<file path="src/rtl/nmic_cmd_responder_if.sv">
// Lane-side signal bundle between a controller model and the NMIC command responder.
// The master modport drives the command lane; the slave modport is the responder.
interface nmic_cmd_responder_if #(
    parameter int unsigned NREG = 16
);
    logic                 c2n_data;
    logic                 c2n_vld;
    logic                 n2c_data;
    logic                 cmd_strobe;
    logic [1:0]           cmd_op;
    logic [5:0]           cmd_addr;
    logic                 frame_err;
    logic [NREG*16-1:0]   regs;

    modport master (
        output c2n_data, c2n_vld,
        input  n2c_data, cmd_strobe, cmd_op, cmd_addr, frame_err, regs
    );

    modport slave (
        input  c2n_data, c2n_vld,
        output n2c_data, cmd_strobe, cmd_op, cmd_addr, frame_err, regs
    );
endinterface

</file>
<file path="src/rtl/nmic_cmd_responder.sv">
// Single-lane NMIC responder: deserializes 32-bit command frames, executes them against a
// local register file and serializes each response during the following frame.
module nmic_cmd_responder #(
    parameter int unsigned NREG = 16,
    parameter logic [15:0] ID   = 16'h4E4D
) (
    input  logic                  clk,
    input  logic                  rstb,
    nmic_cmd_responder_if.slave   bus
);
    localparam logic [1:0] OpNop   = 2'b00;
    localparam logic [1:0] OpRead  = 2'b01;
    localparam logic [1:0] OpWrite = 2'b10;
    localparam logic [1:0] OpId    = 2'b11;

    logic [4:0]  bitcnt_q, bitcnt_d;
    logic [31:0] rx_sr_q, rx_sr_d;
    logic [31:0] tx_sr_q, tx_sr_d;
    logic        cmd_strobe_q;
    logic [1:0]  cmd_op_q;
    logic [5:0]  cmd_addr_q;
    logic        frame_err_q;
    logic [15:0] regs_q [NREG];

    logic [31:0] word;
    logic [1:0]  op;
    logic [5:0]  addr;
    logic [15:0] wdata;
    logic [15:0] rd_data;
    logic        in_range;
    logic        complete;
    logic        abort;
    logic [31:0] rsp;

    // Full word includes the bit arriving on the completion edge itself.
    assign word     = {rx_sr_q[30:0], bus.c2n_data};
    assign op       = word[31:30];
    assign addr     = word[29:24];
    assign wdata    = word[15:0];
    assign in_range = 32'(addr) < NREG;
    assign complete = bus.c2n_vld && (bitcnt_q == 5'd31);
    assign abort    = !bus.c2n_vld && (bitcnt_q != 5'd0);

    always_comb begin
        rd_data = 16'h0;
        for (int k = 0; k < int'(NREG); k++) begin
            if (addr == 6'(k)) rd_data = regs_q[k];
        end
    end

    always_comb begin
        rsp = 32'h0;
        unique case (op)
            OpNop:   rsp = 32'h0;
            OpRead:  rsp = {OpRead, addr, !in_range, 7'h0, rd_data};
            OpWrite: rsp = {OpWrite, addr, !in_range, 7'h0, wdata};
            OpId:    rsp = {OpId, 6'h3F, 8'h0, ID};
            default: rsp = 32'h0;
        endcase
    end

    always_comb begin
        bitcnt_d = bitcnt_q;
        rx_sr_d  = rx_sr_q;
        tx_sr_d  = tx_sr_q;
        if (bus.c2n_vld) begin
            bitcnt_d = bitcnt_q + 5'd1;
            rx_sr_d  = word;
            tx_sr_d  = complete ? rsp : {tx_sr_q[30:0], 1'b0};
        end else if (abort) begin
            bitcnt_d = 5'd0;
            rx_sr_d  = 32'h0;
            tx_sr_d  = 32'h0;
        end
    end

    always_ff @(posedge clk) begin
        if (!rstb) begin
            bitcnt_q     <= 5'd0;
            rx_sr_q      <= 32'h0;
            tx_sr_q      <= 32'h0;
            cmd_strobe_q <= 1'b0;
            cmd_op_q     <= 2'b00;
            cmd_addr_q   <= 6'h0;
            frame_err_q  <= 1'b0;
            for (int k = 0; k < int'(NREG); k++) regs_q[k] <= 16'h0;
        end else begin
            bitcnt_q     <= bitcnt_d;
            rx_sr_q      <= rx_sr_d;
            tx_sr_q      <= tx_sr_d;
            cmd_strobe_q <= complete;
            frame_err_q  <= abort;
            if (complete) begin
                cmd_op_q   <= op;
                cmd_addr_q <= addr;
                // Out-of-range writes match no index and are dropped.
                for (int k = 0; k < int'(NREG); k++) begin
                    if (op == OpWrite && addr == 6'(k)) regs_q[k] <= wdata;
                end
            end
        end
    end

    assign bus.n2c_data   = bus.c2n_vld ? tx_sr_q[31] : 1'b0;
    assign bus.cmd_strobe = cmd_strobe_q;
    assign bus.cmd_op     = cmd_op_q;
    assign bus.cmd_addr   = cmd_addr_q;
    assign bus.frame_err  = frame_err_q;

    for (genvar k = 0; k < int'(NREG); k++) begin : g_regs
        assign bus.regs[16*k +: 16] = regs_q[k];
    end
endmodule

</file>
<file path="src/flat_wrapper.sv">
// flat-port wrapper written by rule: the top's interface ports become plain ports
module nmic_cmd_responder_flat 
#(
    parameter int unsigned NREG = 16,
    parameter logic [15:0] ID   = 16'h4E4D
)
  (clk, rstb, bus_c2n_data, bus_c2n_vld, bus_n2c_data, bus_cmd_strobe, bus_cmd_op, bus_cmd_addr, bus_frame_err, bus_regs);
  nmic_cmd_responder_if #(.NREG(NREG)) bus_i ();
  input  logic clk;
  input  logic rstb;
  input wire logic [$bits(bus_i.c2n_data)-1:0] bus_c2n_data;
  input wire logic [$bits(bus_i.c2n_vld)-1:0] bus_c2n_vld;
  output wire logic [$bits(bus_i.n2c_data)-1:0] bus_n2c_data;
  output wire logic [$bits(bus_i.cmd_strobe)-1:0] bus_cmd_strobe;
  output wire logic [$bits(bus_i.cmd_op)-1:0] bus_cmd_op;
  output wire logic [$bits(bus_i.cmd_addr)-1:0] bus_cmd_addr;
  output wire logic [$bits(bus_i.frame_err)-1:0] bus_frame_err;
  output wire logic [$bits(bus_i.regs)-1:0] bus_regs;
  assign bus_i.c2n_data = bus_c2n_data;
  assign bus_i.c2n_vld = bus_c2n_vld;
  assign bus_n2c_data = bus_i.n2c_data;
  assign bus_cmd_strobe = bus_i.cmd_strobe;
  assign bus_cmd_op = bus_i.cmd_op;
  assign bus_cmd_addr = bus_i.cmd_addr;
  assign bus_frame_err = bus_i.frame_err;
  assign bus_regs = bus_i.regs;
  nmic_cmd_responder #(.NREG(NREG), .ID(ID)) u_core (.clk(clk), .rstb(rstb), .bus(bus_i));
endmodule
</file>
<file path="config.mk">
export PLATFORM = asap7
export DESIGN_NAME = nmic_cmd_responder_flat
export DESIGN_NICKNAME = d
export VERILOG_FILES = /design/src/rtl/nmic_cmd_responder_if.sv /design/src/rtl/nmic_cmd_responder.sv /design/src/flat_wrapper.sv
export SDC_FILE = /design/constraint.sdc
export NUM_CORES = 1
export LEC_CHECK = 0
export ABC_CLOCK_PERIOD_IN_PS = 940
export BUFFER_PORTS_ARGS = -buffer_cell BUFx2_ASAP7_75t_R
export CORE_ASPECT_RATIO = 0.5
export CORE_MARGIN = 1
export CORE_UTILIZATION = 63
export CORNER = WC
export DETAILED_ROUTE_END_ITERATION = 8
export PLACE_DENSITY = 0.9
export SYNTH_ARGS = -nofsm -noshare
export SYNTH_HDL_FRONTEND = slang
export SYNTH_SLANG_ARGS = --single-unit
</file>
<file path="constraint.sdc">
# times in ps, capacitances in fF
create_clock -name clk -period 940 [get_ports clk]
set_input_delay 94 -clock clk [delete_from_list [all_inputs] [get_ports clk]]
set_output_delay 94 -clock clk [all_outputs]
set_load 2 [all_outputs]
</file>
* Yosys cells after proc, flatten, opt, wreduce, memory -nomap -nowiden
Memory sizes are Yosys's and may differ from the RTL's. Cells that the tools add are included.
Word-level totals: bits in registers 78, latch bits 0, bits in writable memories 256, bits in read-only memories 0, input bits 4, output and inout port bits 267, word-level logic and storage cells 174, memories 1
Memory list:
- u_core.regs_q | words 16, bits a word 16, read ports 16, clocked after memory_dff 0, wr ports 16, RTL line nmic_cmd_responder.sv:23 | logic [15:0] regs_q [NREG];
Operators by class: add/sub/neg operators 1, multipliers 0, divide/modulo/power cells 0, order comparisons 1, equal/unequal tests 19, shift-type cells 0, muxes and demuxes 105, bitwise gates (word level) 16, reductions and logical operators 24
Operators with widths (count):
- 16-bit two-way mux | 32
- 32-bit case mux with 4 select lines | 1
- 32-bit two-way mux | 3
- 1-bit two-way mux | 66
- 6-bit by 4-bit equality test with 1-bit output (second input constant) | 8
- 31-bit two-way mux | 1
- 6-bit by 3-bit equality test with 1-bit output (second input constant) | 4
- 1-bit logical AND | 18
- 1-bit bitwise OR | 16
- 6-bit by 2-bit equality test with 1-bit output (second input constant) | 2
- 5-bit two-way mux | 2
- 6-bit by 1-bit equality test with 1-bit output (second input constant) | 1
- 6-bit logical NOT | 1
- 6-bit by 5-bit < comparator with 1-bit output (second input constant) | 1
- 5-bit by 1-bit adder with 5-bit output (second input constant) | 1
- 5-bit equality test (second input constant) | 1
- 5-bit nonzero test | 1
- 2-bit equality test (second input constant) | 2
- 2-bit by 1-bit equality test with 1-bit output (second input constant) | 1
- 1-bit logical NOT | 2
- 2-bit logical NOT | 1
- 2-bit nonzero test | 1

* Longest topological paths before layout
Gate-level depths: netlist of the first run.
word-level depth 20, mapped depth 11, mapped depth without buffers 7

* Worst setup path before layout of the first run
Ideal clock, no wire load.
path kind reg2reg, start register u_core.bitcnt_q[0], end memory u_core.regs_q[7][6] (netlist: u_core.regs_q[0][118]), library setup time 28.2 ps, arrival 510.9 ps, data required time 911.8 ps, setup slack 400.9 ps, stages on the path, launching flop included 11, buffers on the path 5, period minus slack after synthesis 539.1 ps, cell sequence DFFHQNx1 -> OR5x1 -> BUFx3 -> OR2x2 -> OR4x1 -> BUFx6f -> BUFx12f -> BUFx12f -> NOR2x2 -> BUFx6f -> AO21x2
RTL lines:
- start, declared | RTL line nmic_cmd_responder.sv:16 | logic [4:0] bitcnt_q, bitcnt_d;
- start signal, assigned | RTL line nmic_cmd_responder.sv:88 | bitcnt_q <= bitcnt_d;
- end, declared | RTL line nmic_cmd_responder.sv:23

==> results of run 1 <==
==> registers in the layout, indices dropped and copies added (netlist names) <==
name                   flops
u_core.bitcnt_q            5
u_core.bus.cmd_addr        6
u_core.bus.cmd_op          2
u_core.bus.cmd_strobe      1
u_core.bus.frame_err       1
u_core.regs_q            256
u_core.rx_sr_q            31
u_core.tx_sr_q            32
==> metal layers <==
| metal | wire length (um) | track usage | vias up | share of wire |
|---|---|---|---|---|
| M2 | 1907 | 0.3529 | 10090 | 0.31 |
| M4 | 1056 | 0.04973 | 330 | 0.17 |
| M5 | 262 | 0.03205 | 15 | 0.042 |
| M6 | 4 | 0 | 2 | 0.00064 |
| M3 | 3007 | 0.3166 | 1959 | 0.48 |
| M7 | 1 | 0 | - | 0.00016 |
| M1 | - | - | 6642 | - |
==> cells by family after synthesis <==
group / Yosys count / synth area share
AO/OA/AOI/OAI: 651 / 0.3062
XOR/XNOR: 1 / 0.0006709
adder cells (fa/ha/maj): 6 / 0.003293
buffers and inverters: 561 / 0.1400
flip-flops: 334 / 0.4074
AND/OR/NAND/NOR: 373 / 0.1425
==> area by class of cell <==
cell class              count  area, um^2
fillers                  1856       119.7
multi-input cells        1031       108.2
flip-flops and latches    334       97.39
repair buffers            289       21.23
inverters                 300       13.14
clock buffers              27       7.086
well taps                 126       3.674
clock inverters             5      0.6415
==> worst min path at each step <==
stage	cells past startpoint	end	from	slack, ps
after floorplan	1	u_core.tx_sr_q[9]	u_core.tx_sr_q[9]	73
after global placement	1	u_core.tx_sr_q[9]	u_core.tx_sr_q[9]	77
after detailed placement	1	u_core.tx_sr_q[9]	u_core.tx_sr_q[9]	78
after CTS	2	u_core.bitcnt_q[4]	bus_c2n_vld	51
after global routing	2	u_core.bitcnt_q[4]	bus_c2n_vld	50
final	2	u_core.bitcnt_q[3]	bus_c2n_vld	50
==> worst max-delay path: cells and delay by family, from the launching register on <==
kind / cells / cell delay (ps)
DFF: 1 / 110
AOI/OAI and AO/OA: 2 / 98
buffers and inverters: 1 / 152
and+or+nand+nor: 3 / 316
==> stage by stage <==
| stage | util | power (mW) | hold slack, ps | cell area [um^2] | setup slack (ps) |
|---|---|---|---|---|---|
| 6_report | 0.6774 | 0.5891 | 50.01 | 251.4 | 232.5 |
| 5_1_grt | 0.6774 | 0.5956 | 50.13 | 251.4 | 220.2 |
| 4_1_cts | 0.6774 | 0.5864 | 50.51 | 251.4 | 247.8 |
| 3_5_place_dp | 0.6566 | 0.3580 | 77.53 | 243.6 | 232.0 |
| 3_3_place_gp | 0.6566 | 0.3579 | 77.33 | 243.6 | 238.2 |
| 2_1_floorplan | - | 0.3579 | 73.32 | 239.1 | 400.9 |
==> layout by cell type, fill, tap and decap left out, types with 33 or more instances in the layout <==
cell,Yosys,layout
AO21x1,268,268
NOR2x1,50,50
OA21x2,90,90
OR3x1,36,36
BUFx2,234,284
INVx1,300,299
DFFHQNx1,334,334
AND3x1,174,174
NAND2x1,33,33
OAI22x1,41,41
OA211x2,83,83
AO221x1,37,37
==> power groups by stage <==
stage          Combinational [mW]  Clock [mW]  Sequential (mW)
2_1_floorplan              0.0135           0            0.344
3_3_place_gp               0.0135           0            0.344
5_1_grt                    0.0142       0.249            0.332
4_1_cts                    0.0136       0.240            0.333
6_report                   0.0139       0.243            0.332
3_5_place_dp               0.0136           0            0.344
==> results.md, run 1 <==
* Outcome: complete, no violations
* First-pass GRT wire length at 9.116 mm
* Sink Count at 334
* Die H at 15.77 um
* Slew HR at 0.1157
* CP endpoint kind: register
* Routability Congestion at 0.6097
* Syn_nets at 1930
* Clock Skew at 14.07 ps
* Crit path from: u_core.bitcnt_q[0]
* Fin crit share at 0.7527
* Drt first pass iters at 6
* DR iter-0 viols at 732
* Warnings from Yosys at 1
* Root Driver: BUFx8
* Final HPWL DP at 4.450 mm
* CTS tree: done
* Critical Path RT at 1048 ps
* I/O pins at 271
* Pin count of the biggest net entering global routing at 147
* Vias per std cell at 9.013
* Max incr delay on CP at 152 ps
* DP Cell Count at 2080
* Final Hold Vio Count at 0
* RR Endpoint: u_core.regs_q[1][67]
* Unrepaired setup endpoints after global routing: false
* GR Util All Layers at 0.1545
* Setup Viol. Count Final at 0
* Pwr per Cell Area at 2344 nW/um^2
* Avg Inst Size Synth at 0.1241 um^2
* Slowest cell on the critical path: BUFx2
* Leakage at 3716 nW
* Int Pwr at 0.4578 mW
* Drt total wl at 6.240 mm
* Max-Cap Viols at 0
* Net Switching at 0.1276 mW
* Worst Tran Pin Value at 283.0 ps
* Synth area leaders: DFFHQNx1, AO21x1, BUFx2
* Post-synth cell types at 41
* FP Rows at 50
* H-Tree Level Count at 1
* Clock-pin slew of the registers on the worst-case setup and hold paths at 28 ps
* Fin. max-slew vios at 0
* Mapped Area at 239.1 um^2
* Post-synth top flop: DFFHQNx1
* R2R depth at 6
* Buffer depth of the longest clock path at 3
* CP Launch Type: register
* Most numerous cell in the Yosys netlist: DFFHQNx1
* Fmax at 1.413 GHz
* Fraction of power spent switching nets at 0.2166
* Starting density of the core at 0.6443
* Final min period at 707.5 ps
* Critical Path Fanout Max at 40
* Fin Setup TNS at 0 ps
* Routed vias at 19.04k
* DRC Markers at 0
* Worst IR Drop VDD at 0.001663 V
* Top cell type's share of synthesized area at 0.4074
* # hold bufs at CTS at 0
* Die X at 29.55 um
* Seq pwr share at 0.564
* Clock Latency Late Sink at 131 ps
* Ys async rst share at 0
* Post_cts resized at 0
* Clock power share at 0.412
* DR WL/cell at 2.955 um
* Die area at 466.1 um^2
* Combinational cell fraction of total power at 0.024
* Worst r2r src: u_core.bitcnt_q[0]
* Worst path cell trace: OR5x1 -> NOR2x1 -> AND3x1 -> BUFx2 -> AO21x1 -> OA211x2
* Synth area leader: DFFHQNx1
* WS Path Type: register to register
* Mapped Cells at 1926
* Antenna diodes at 0
* Top cells by count, synth: DFFHQNx1, INVx1, AO21x1
* Worst setup endpoint: u_core.regs_q[1][67]
* Layout cell share with drive strength beyond 1 at 0.3122
* Seq cells post-synth at 334
* Post-CTS Setup Bufs at 0
* Final Net Count at 1978
* Core area at 371.1 um^2
* Worst Hold Class: primary input to register
* Detail Route Antenna Nets at 0
* Total gr overflow at 0
* CTS Buf Count at 18
* CP arrival at 815 ps
* R2R Setup Slk at 232 ps
* P&R area growth vs syn at 5.141%
* Seq/Total Area, Yosys at 0.4074
* PortBufs at 270
* Final Instance Count excl. Fillers at 2112
* Vias in the first global route at 16.09k
Power figures use the tool's default switching activity.
==> run 2: changes to the inputs <==
ABC_CLOCK_PERIOD_IN_PS = 670   (was 940)
CORE_UTILIZATION = 58   (was 63)
PLACE_DENSITY = 0.84   (was 0.9)
clock period = 670 ps   (was 940 ps; I/O delays follow)
==> results.md, run 2 (synthesis gave the netlist of run 1 again) <==
* Post-layout total power at 0.7927 mW (+35%)
* H-Tree Level Count at 1 (unchanged)
* DP Cell Count at 2108 (+1.3%)
* Largest registers: u_core.regs_q (256), u_core.tx_sr_q (32), u_core.rx_sr_q (31)
* R2R depth at 8 (+2)
* Starting density of the core at 0.5938 (-0.05045)
* WHS Path Cells at 2 (unchanged)
* Sink Count at 334 (unchanged)
* Slew HR at 0.1485 (+0.03279)
* Net Switching at 0.1683 mW (+32%)
* First-pass GRT wire length at 9.370 mm (+2.8%)
* I/O pins at 271 (unchanged)
* Pwr per Cell Area at 3143 nW/um^2 (+34%)
* Setup Viol. Count Final at 0 (unchanged)
* Final HPWL DP at 4.754 mm (+6.8%)
* Total gr overflow at 0 (unchanged)
* Final min period at 626.6 ps (-80.88 ps)
* Leakage at 3747 nW (+0.83%)
* Die area at 502.3 um^2 (+7.8%)
* Vias per std cell at 8.906 (-1.2%)
* Share of the core filled with cells at 0.6265 (-0.05094)
* Worst Hold Class: primary input to register
* Clock Skew at 14.21 ps (+0.1418 ps)
* Int Pwr at 0.6207 mW (+36%)
* Fin Setup TNS at 0 ps (unchanged)
* Most frequent cells in the layout: DFFHQNx1, BUFx2, INVx1
* Clock Latency Late Sink at 128 ps (-3 ps)
* Critical Path RT at 782 ps (-265 ps)
* Fraction of power spent switching nets at 0.2123 (-0.004315)
* DR iter-0 viols at 787 (+7.5%)
* Clock power share at 0.388 (-0.024)
* Worst Tran Pin Value at 272.5 ps (-10.49 ps)
* Combinational cell fraction of total power at 0.024 (about the same)
* Buffer depth of the longest clock path at 3 (unchanged)
* Drt first pass iters at 7 (+1)
* P&R area growth vs syn at 5.495%
* WS Path Type: register to register
* PortBufs at 270 (unchanged)
* Post-CTS Setup Bufs at 0 (unchanged)
* DRC Markers at 0 (unchanged)
* Layout cell share with drive strength beyond 1 at 0.3187 (+0.006518)
* Final Hold Vio Count at 0 (unchanged)
* Worst r2r src: u_core.rx_sr_q[28]
* Final Net Count at 2001 (+1.2%)
* DR WL/cell at 3.041 um (+2.9%)
* Max-Cap Viols at 0 (unchanged)
* Drt total wl at 6.495 mm (+4.1%)
* Worst IR Drop VDD at 0.001697 V (+2.0%)
* Detail Route Antenna Nets at 0 (unchanged)
* CP Launch Type: register
* CTS tree: done
* Routability Congestion at 0.6326 (+3.8%)
* Fmax at 1.596 GHz (+13%)
* RR Endpoint: u_core.tx_sr_q[1]
* Antenna diodes at 0 (unchanged)
* Die H at 16.36 um (+3.7%)
* Core area at 402.6 um^2 (+8.5%)
* Pin count of the biggest net entering global routing at 103 (-30%)
* CP endpoint kind: register
* Seq pwr share at 0.588 (+0.024)
* CTS Buf Count at 17 (-1)
* Max reg flops at 256 (unchanged)
* Vias in the first global route at 16.19k (+0.61%)
* FP Rows at 52 (+4.0%)
* Outcome: complete, no violations
* Unrepaired setup endpoints after global routing: false
* GR Util All Layers at 0.1492 (-0.005338)
* Final Instance Count excl. Fillers at 2136 (+1.1%)
* CP arrival at 739 ps (-76 ps)
* Fin crit share at 0.9353 (+0.1826)
* Fin. max-slew vios at 0 (unchanged)
* Critical Path Fanout Max at 15 (-63%)
* Clock-pin slew of the registers on the worst-case setup and hold paths at 28 ps (about the same)
* Hold Startpoint: rstb
* R2R Setup Slk at 43 ps (-189 ps)
* Most common cell after layout, fill and taps aside: DFFHQNx1
* Root Driver: BUFx8
* Fillcell total at 2117 (+14%)
* Die X at 30.71 um (+3.9%)
* Endpoint of the worst hold path: u_core.bitcnt_q[3]
* Most flop-heavy register: u_core.regs_q
* Routed vias at 19.02k (-0.063%)
==> run 2: changes by cell type in the layout (fill, tap and decap cells not counted) <==
cell / before / now
INVx3: 3 / 1
BUFx24: 1 / 0
BUFx2: 284 / 305
BUFx10: 2 / 5
BUFx3: 4 / 7
CKINVDCx8: 1 / 0
INVx5: 1 / 0
BUFx4f: 5 / 0
BUFx5: 0 / 2
BUFx6f: 0 / 2
BUFx16f: 16 / 14
==> run 2: power groups by stage <==
stage	sequential (mW)	clock, mW	combinational [mW]
after floorplan	0.483	0	0.0179
after global placement	0.483	0	0.0185
after detailed placement	0.483	0	0.0185
after CTS	0.467	0.304	0.0186
after global routing	0.466	0.317	0.0195
final	0.466	0.308	0.0190
==> run 2: metrics by stage <==
stage               hold slack (ps)  worst slack, ps  instance area [um^2]
global placement              76.80            72.39                 245.7
finish                        16.72            43.36                 252.2
global route                  16.84            26.26                 252.2
detailed placement            76.81            65.10                 245.7
floorplan                     73.32            130.9                 239.1
CTS                           18.41            57.66                 252.2
==> run 2: final cells by class <==
cell class	count	area, um^2	area share
clock buffers	26	6.328	0.02509
clock inverters	1	0.07290	0.0002891
inverters	300	13.14	0.05209
multi-input cells	1031	108.2	0.4290
flip-flops and latches	334	97.39	0.3862
well taps	131	3.820	0.01515
repair buffers	313	23.26	0.09221
==> run 2: worst max-delay path, cell delays in order, from the launching register on <==
cell      delay [ps]
DFFHQNx1         127
NAND3x1           98
OR4x1            128
BUFx2             67
OA22x2            37
AO31x2            33
AO221x1           45
AOI21x1           27
OA22x2            43
==> run 2: how the worst max path moves through the flow <==
stage,start,to,slack [ps]
2_1_floorplan,u_core.bitcnt_q[0],u_core.regs_q[0][118],131
3_3_place_gp,u_core.rx_sr_q[28],u_core.tx_sr_q[7],72
3_5_place_dp,u_core.rx_sr_q[28],u_core.tx_sr_q[7],65
4_1_cts,u_core.rx_sr_q[28],u_core.tx_sr_q[7],58
5_1_grt,u_core.rx_sr_q[28],u_core.tx_sr_q[1],26
6_report,u_core.rx_sr_q[28],u_core.tx_sr_q[1],43
==> run 2: per-layer routing <==
metal	track usage	wire length (um)	vias to the layer above	part of all wire
M1	-	-	6684	-
M4	0.04020	1083	331	0.17
M2	0.3475	2019	9875	0.31
M3	0.3033	3094	2133	0.48
M5	0.03576	298	0	0.046
M6	0	0	0	0
M7	0	0	-	0
==> run 2: timing repair <==
item / CTS / global route
gates resized for setup: 0 / 0
hold endpoints to repair: 4 / 0
hold buffers: 1 / 0
==> run 3: changes to the inputs <==
ABC_CLOCK_PERIOD_IN_PS = 645   (was 670)
BUFFER_PORTS_ARGS = -buffer_cell BUFx4_ASAP7_75t_R   (was -buffer_cell BUFx2_ASAP7_75t_R)
clock period = 645 ps   (was 670 ps; I/O delays follow)
==> results.md, run 3 (synthesis gave the netlist of run 1 again) <==
* Routed vias at 19.04k (+0.068%)
* Root Driver: BUFx8
* R2R Setup Slk at 24 ps (-19 ps)
* Drt total wl at 6.386 mm (-1.7%)
* Drt first pass iters at 7 (unchanged)
* Worst setup endpoint: u_core.tx_sr_q[7]
* I/O pins at 271 (unchanged)
* CP endpoint kind: register
* Vias in the first global route at 16.25k (+0.40%)
* Critical Path Fanout Max at 13 (-2)
* Worst r2r src: u_core.rx_sr_q[28]
* Pwr per Cell Area at 3149 nW/um^2 (+0.20%)
* CTS tree: done
* Detail Route Antenna Nets at 0 (unchanged)
* CTS Buf Count at 17 (unchanged)
* Worst Tran Pin Value at 285.6 ps (+13.13 ps)
* Pin count of the biggest net entering global routing at 106 (+2.9%)
* Clock Latency Late Sink at 126 ps (-3 ps)
* CP Launch Type: register
* Outcome: complete, no violations
* Crit path from: u_core.rx_sr_q[28]
* WS Path Type: register to register
* Leakage at 4281 nW (+14%)
* Post-CTS Setup Bufs at 0 (unchanged)
* Die H at 16.36 um (unchanged)
* Final min period at 620.6 ps (-6.063 ps)
* DR WL/cell at 2.979 um (-2.0%)
* Most frequent cells in the layout: DFFHQNx1, INVx1, BUFx4
* Setup Viol. Count Final at 0 (unchanged)
* GR Util All Layers at 0.1467 (-0.002485)
* Most flop-heavy register: u_core.regs_q
* Final Net Count at 2007 (+0.30%)
* Post-layout total power at 0.8219 mW (+3.7%)
* Unrepaired setup endpoints after global routing: false
* Fin Setup TNS at 0 ps (unchanged)
* Slew HR at 0.1074 (-0.04103)
* Hold WS at 6.193 ps (-10.52 ps)
* DR iter-0 viols at 734 (-6.7%)
* Register area at 97.39 um^2 (unchanged)
* Fillcell total at 2104 (-0.61%)
* Final Hold Vio Count at 0 (unchanged)
* Max-Cap Viols at 0 (unchanged)
* Layout cell share with drive strength beyond 1 at 0.3214 (+0.002708)
* Fmax at 1.611 GHz (+0.98%)
* Vias per std cell at 8.879 (-0.31%)
* Antenna diodes at 0 (unchanged)
* Critical Path RT at 748 ps (-35 ps)
* P&R area growth vs syn at 9.154%
* DRC Markers at 0 (unchanged)
* Worst IR Drop VDD at 0.002153 V (+27%)
* Fin. max-slew vios at 0 (unchanged)
* CP arrival at 723 ps (-16 ps)
* H-Tree Level Count at 1 (unchanged)
* Die X at 30.71 um (unchanged)
* First-pass GRT wire length at 9.296 mm (-0.79%)
* Final HPWL DP at 4.659 mm (-2.0%)
* Die area at 502.3 um^2 (unchanged)
* FP Rows at 52 (unchanged)
* Clock-pin slew of the registers on the worst-case setup and hold paths at 29 ps (about the same)
* Buffer depth of the longest clock path at 3 (unchanged)
* Total gr overflow at 0 (unchanged)
* PortBufs at 270 (unchanged)
* Most common cell after layout, fill and taps aside: DFFHQNx1
* Max reg flops at 256 (unchanged)
* RR Endpoint: u_core.tx_sr_q[7]
* Sink Count at 334 (unchanged)
* Routability Congestion at 0.6151 (-2.8%)
* Starting density of the core at 0.5938 (unchanged)
* R2R depth at 7 (-1)
* Clock Skew at 12.35 ps (-1.867 ps)
* Footprint of the multi-input gates at 108.2 um^2 (unchanged)
* Largest registers: u_core.regs_q (256), u_core.tx_sr_q (32), u_core.rx_sr_q (31)
* Fin crit share at 0.9621 (+0.02685)
* Worst Hold Class: primary input to register
* Core area at 402.6 um^2 (unchanged)
-- run 3: worst max-delay path: stages, from the launching register on --
cell,delay (ps)
DFFHQNx1,127
NAND3x1,97
OR4x1,119
OA21x2,62
OA31x2,44
OA222x2,52
OA222x2,58
OA21x2,36
-- run 3: worst min-delay path by stage --
stage / slack (ps) / cells after the start / to / startpoint
2_1_floorplan: 73 / 1 / u_core.tx_sr_q[9] / u_core.tx_sr_q[9]
3_3_place_gp: 75 / 1 / u_core.tx_sr_q[9] / u_core.tx_sr_q[9]
3_5_place_dp: 77 / 1 / u_core.tx_sr_q[9] / u_core.tx_sr_q[9]
4_1_cts: 0.6 / 2 / u_core.bitcnt_q[4] / bus_c2n_vld
5_1_grt: 7 / 2 / u_core.bus.frame_err / rstb
6_report: 6 / 2 / u_core.bus.frame_err / rstb
-- run 3: timing repair --
action,4_1_cts,5_1_grt
resized for setup,0,0
endpoints found under the hold margin,0,1
setup endpoints to repair,0,0
hold buffers,0,1
-- run 3: through the flow --
step	instances	instance area [um^2]	worst slack [ps]	util
after global placement	2114	254.3	45.79	0.6316
after detailed placement	2114	254.3	33.07	0.6316
after CTS	2143	260.9	33.45	0.6480
final	2144	261.0	24.43	0.6482
after global routing	2144	261.0	8.299	0.6482
after floorplan	1926	239.1	105.9	-
-- run 3: layer usage --
metal	GRT usage	wire [um]	up-vias
M1	-	-	6698
M2	0.3420	2034	10090
M3	0.3007	3090	1932
M4	0.03683	974	314
M5	0.03272	273	4
M6	0.0001238	4	2
M7	0.001715	8	-
-- run 3: final cells by class --
cell class	count	share of cell area
Inverter	300	0.05034
Tap cell	131	0.01464
Multi-Input combinational cell	1031	0.4146
Clock inverter	3	0.001900
Sequential cell	334	0.3732
Timing Repair Buffer	319	0.1219
Clock buffer	26	0.02341
-- run 3: report_power, final --
group / switching (mW) / internal, mW / leakage [nW] / total [mW]
Sequential: 0.000340 / 0.483 / 836 / 0.484
Combinational: 0.0147 / 0.00251 / 3310 / 0.0205
Clock: 0.163 / 0.154 / 133 / 0.317
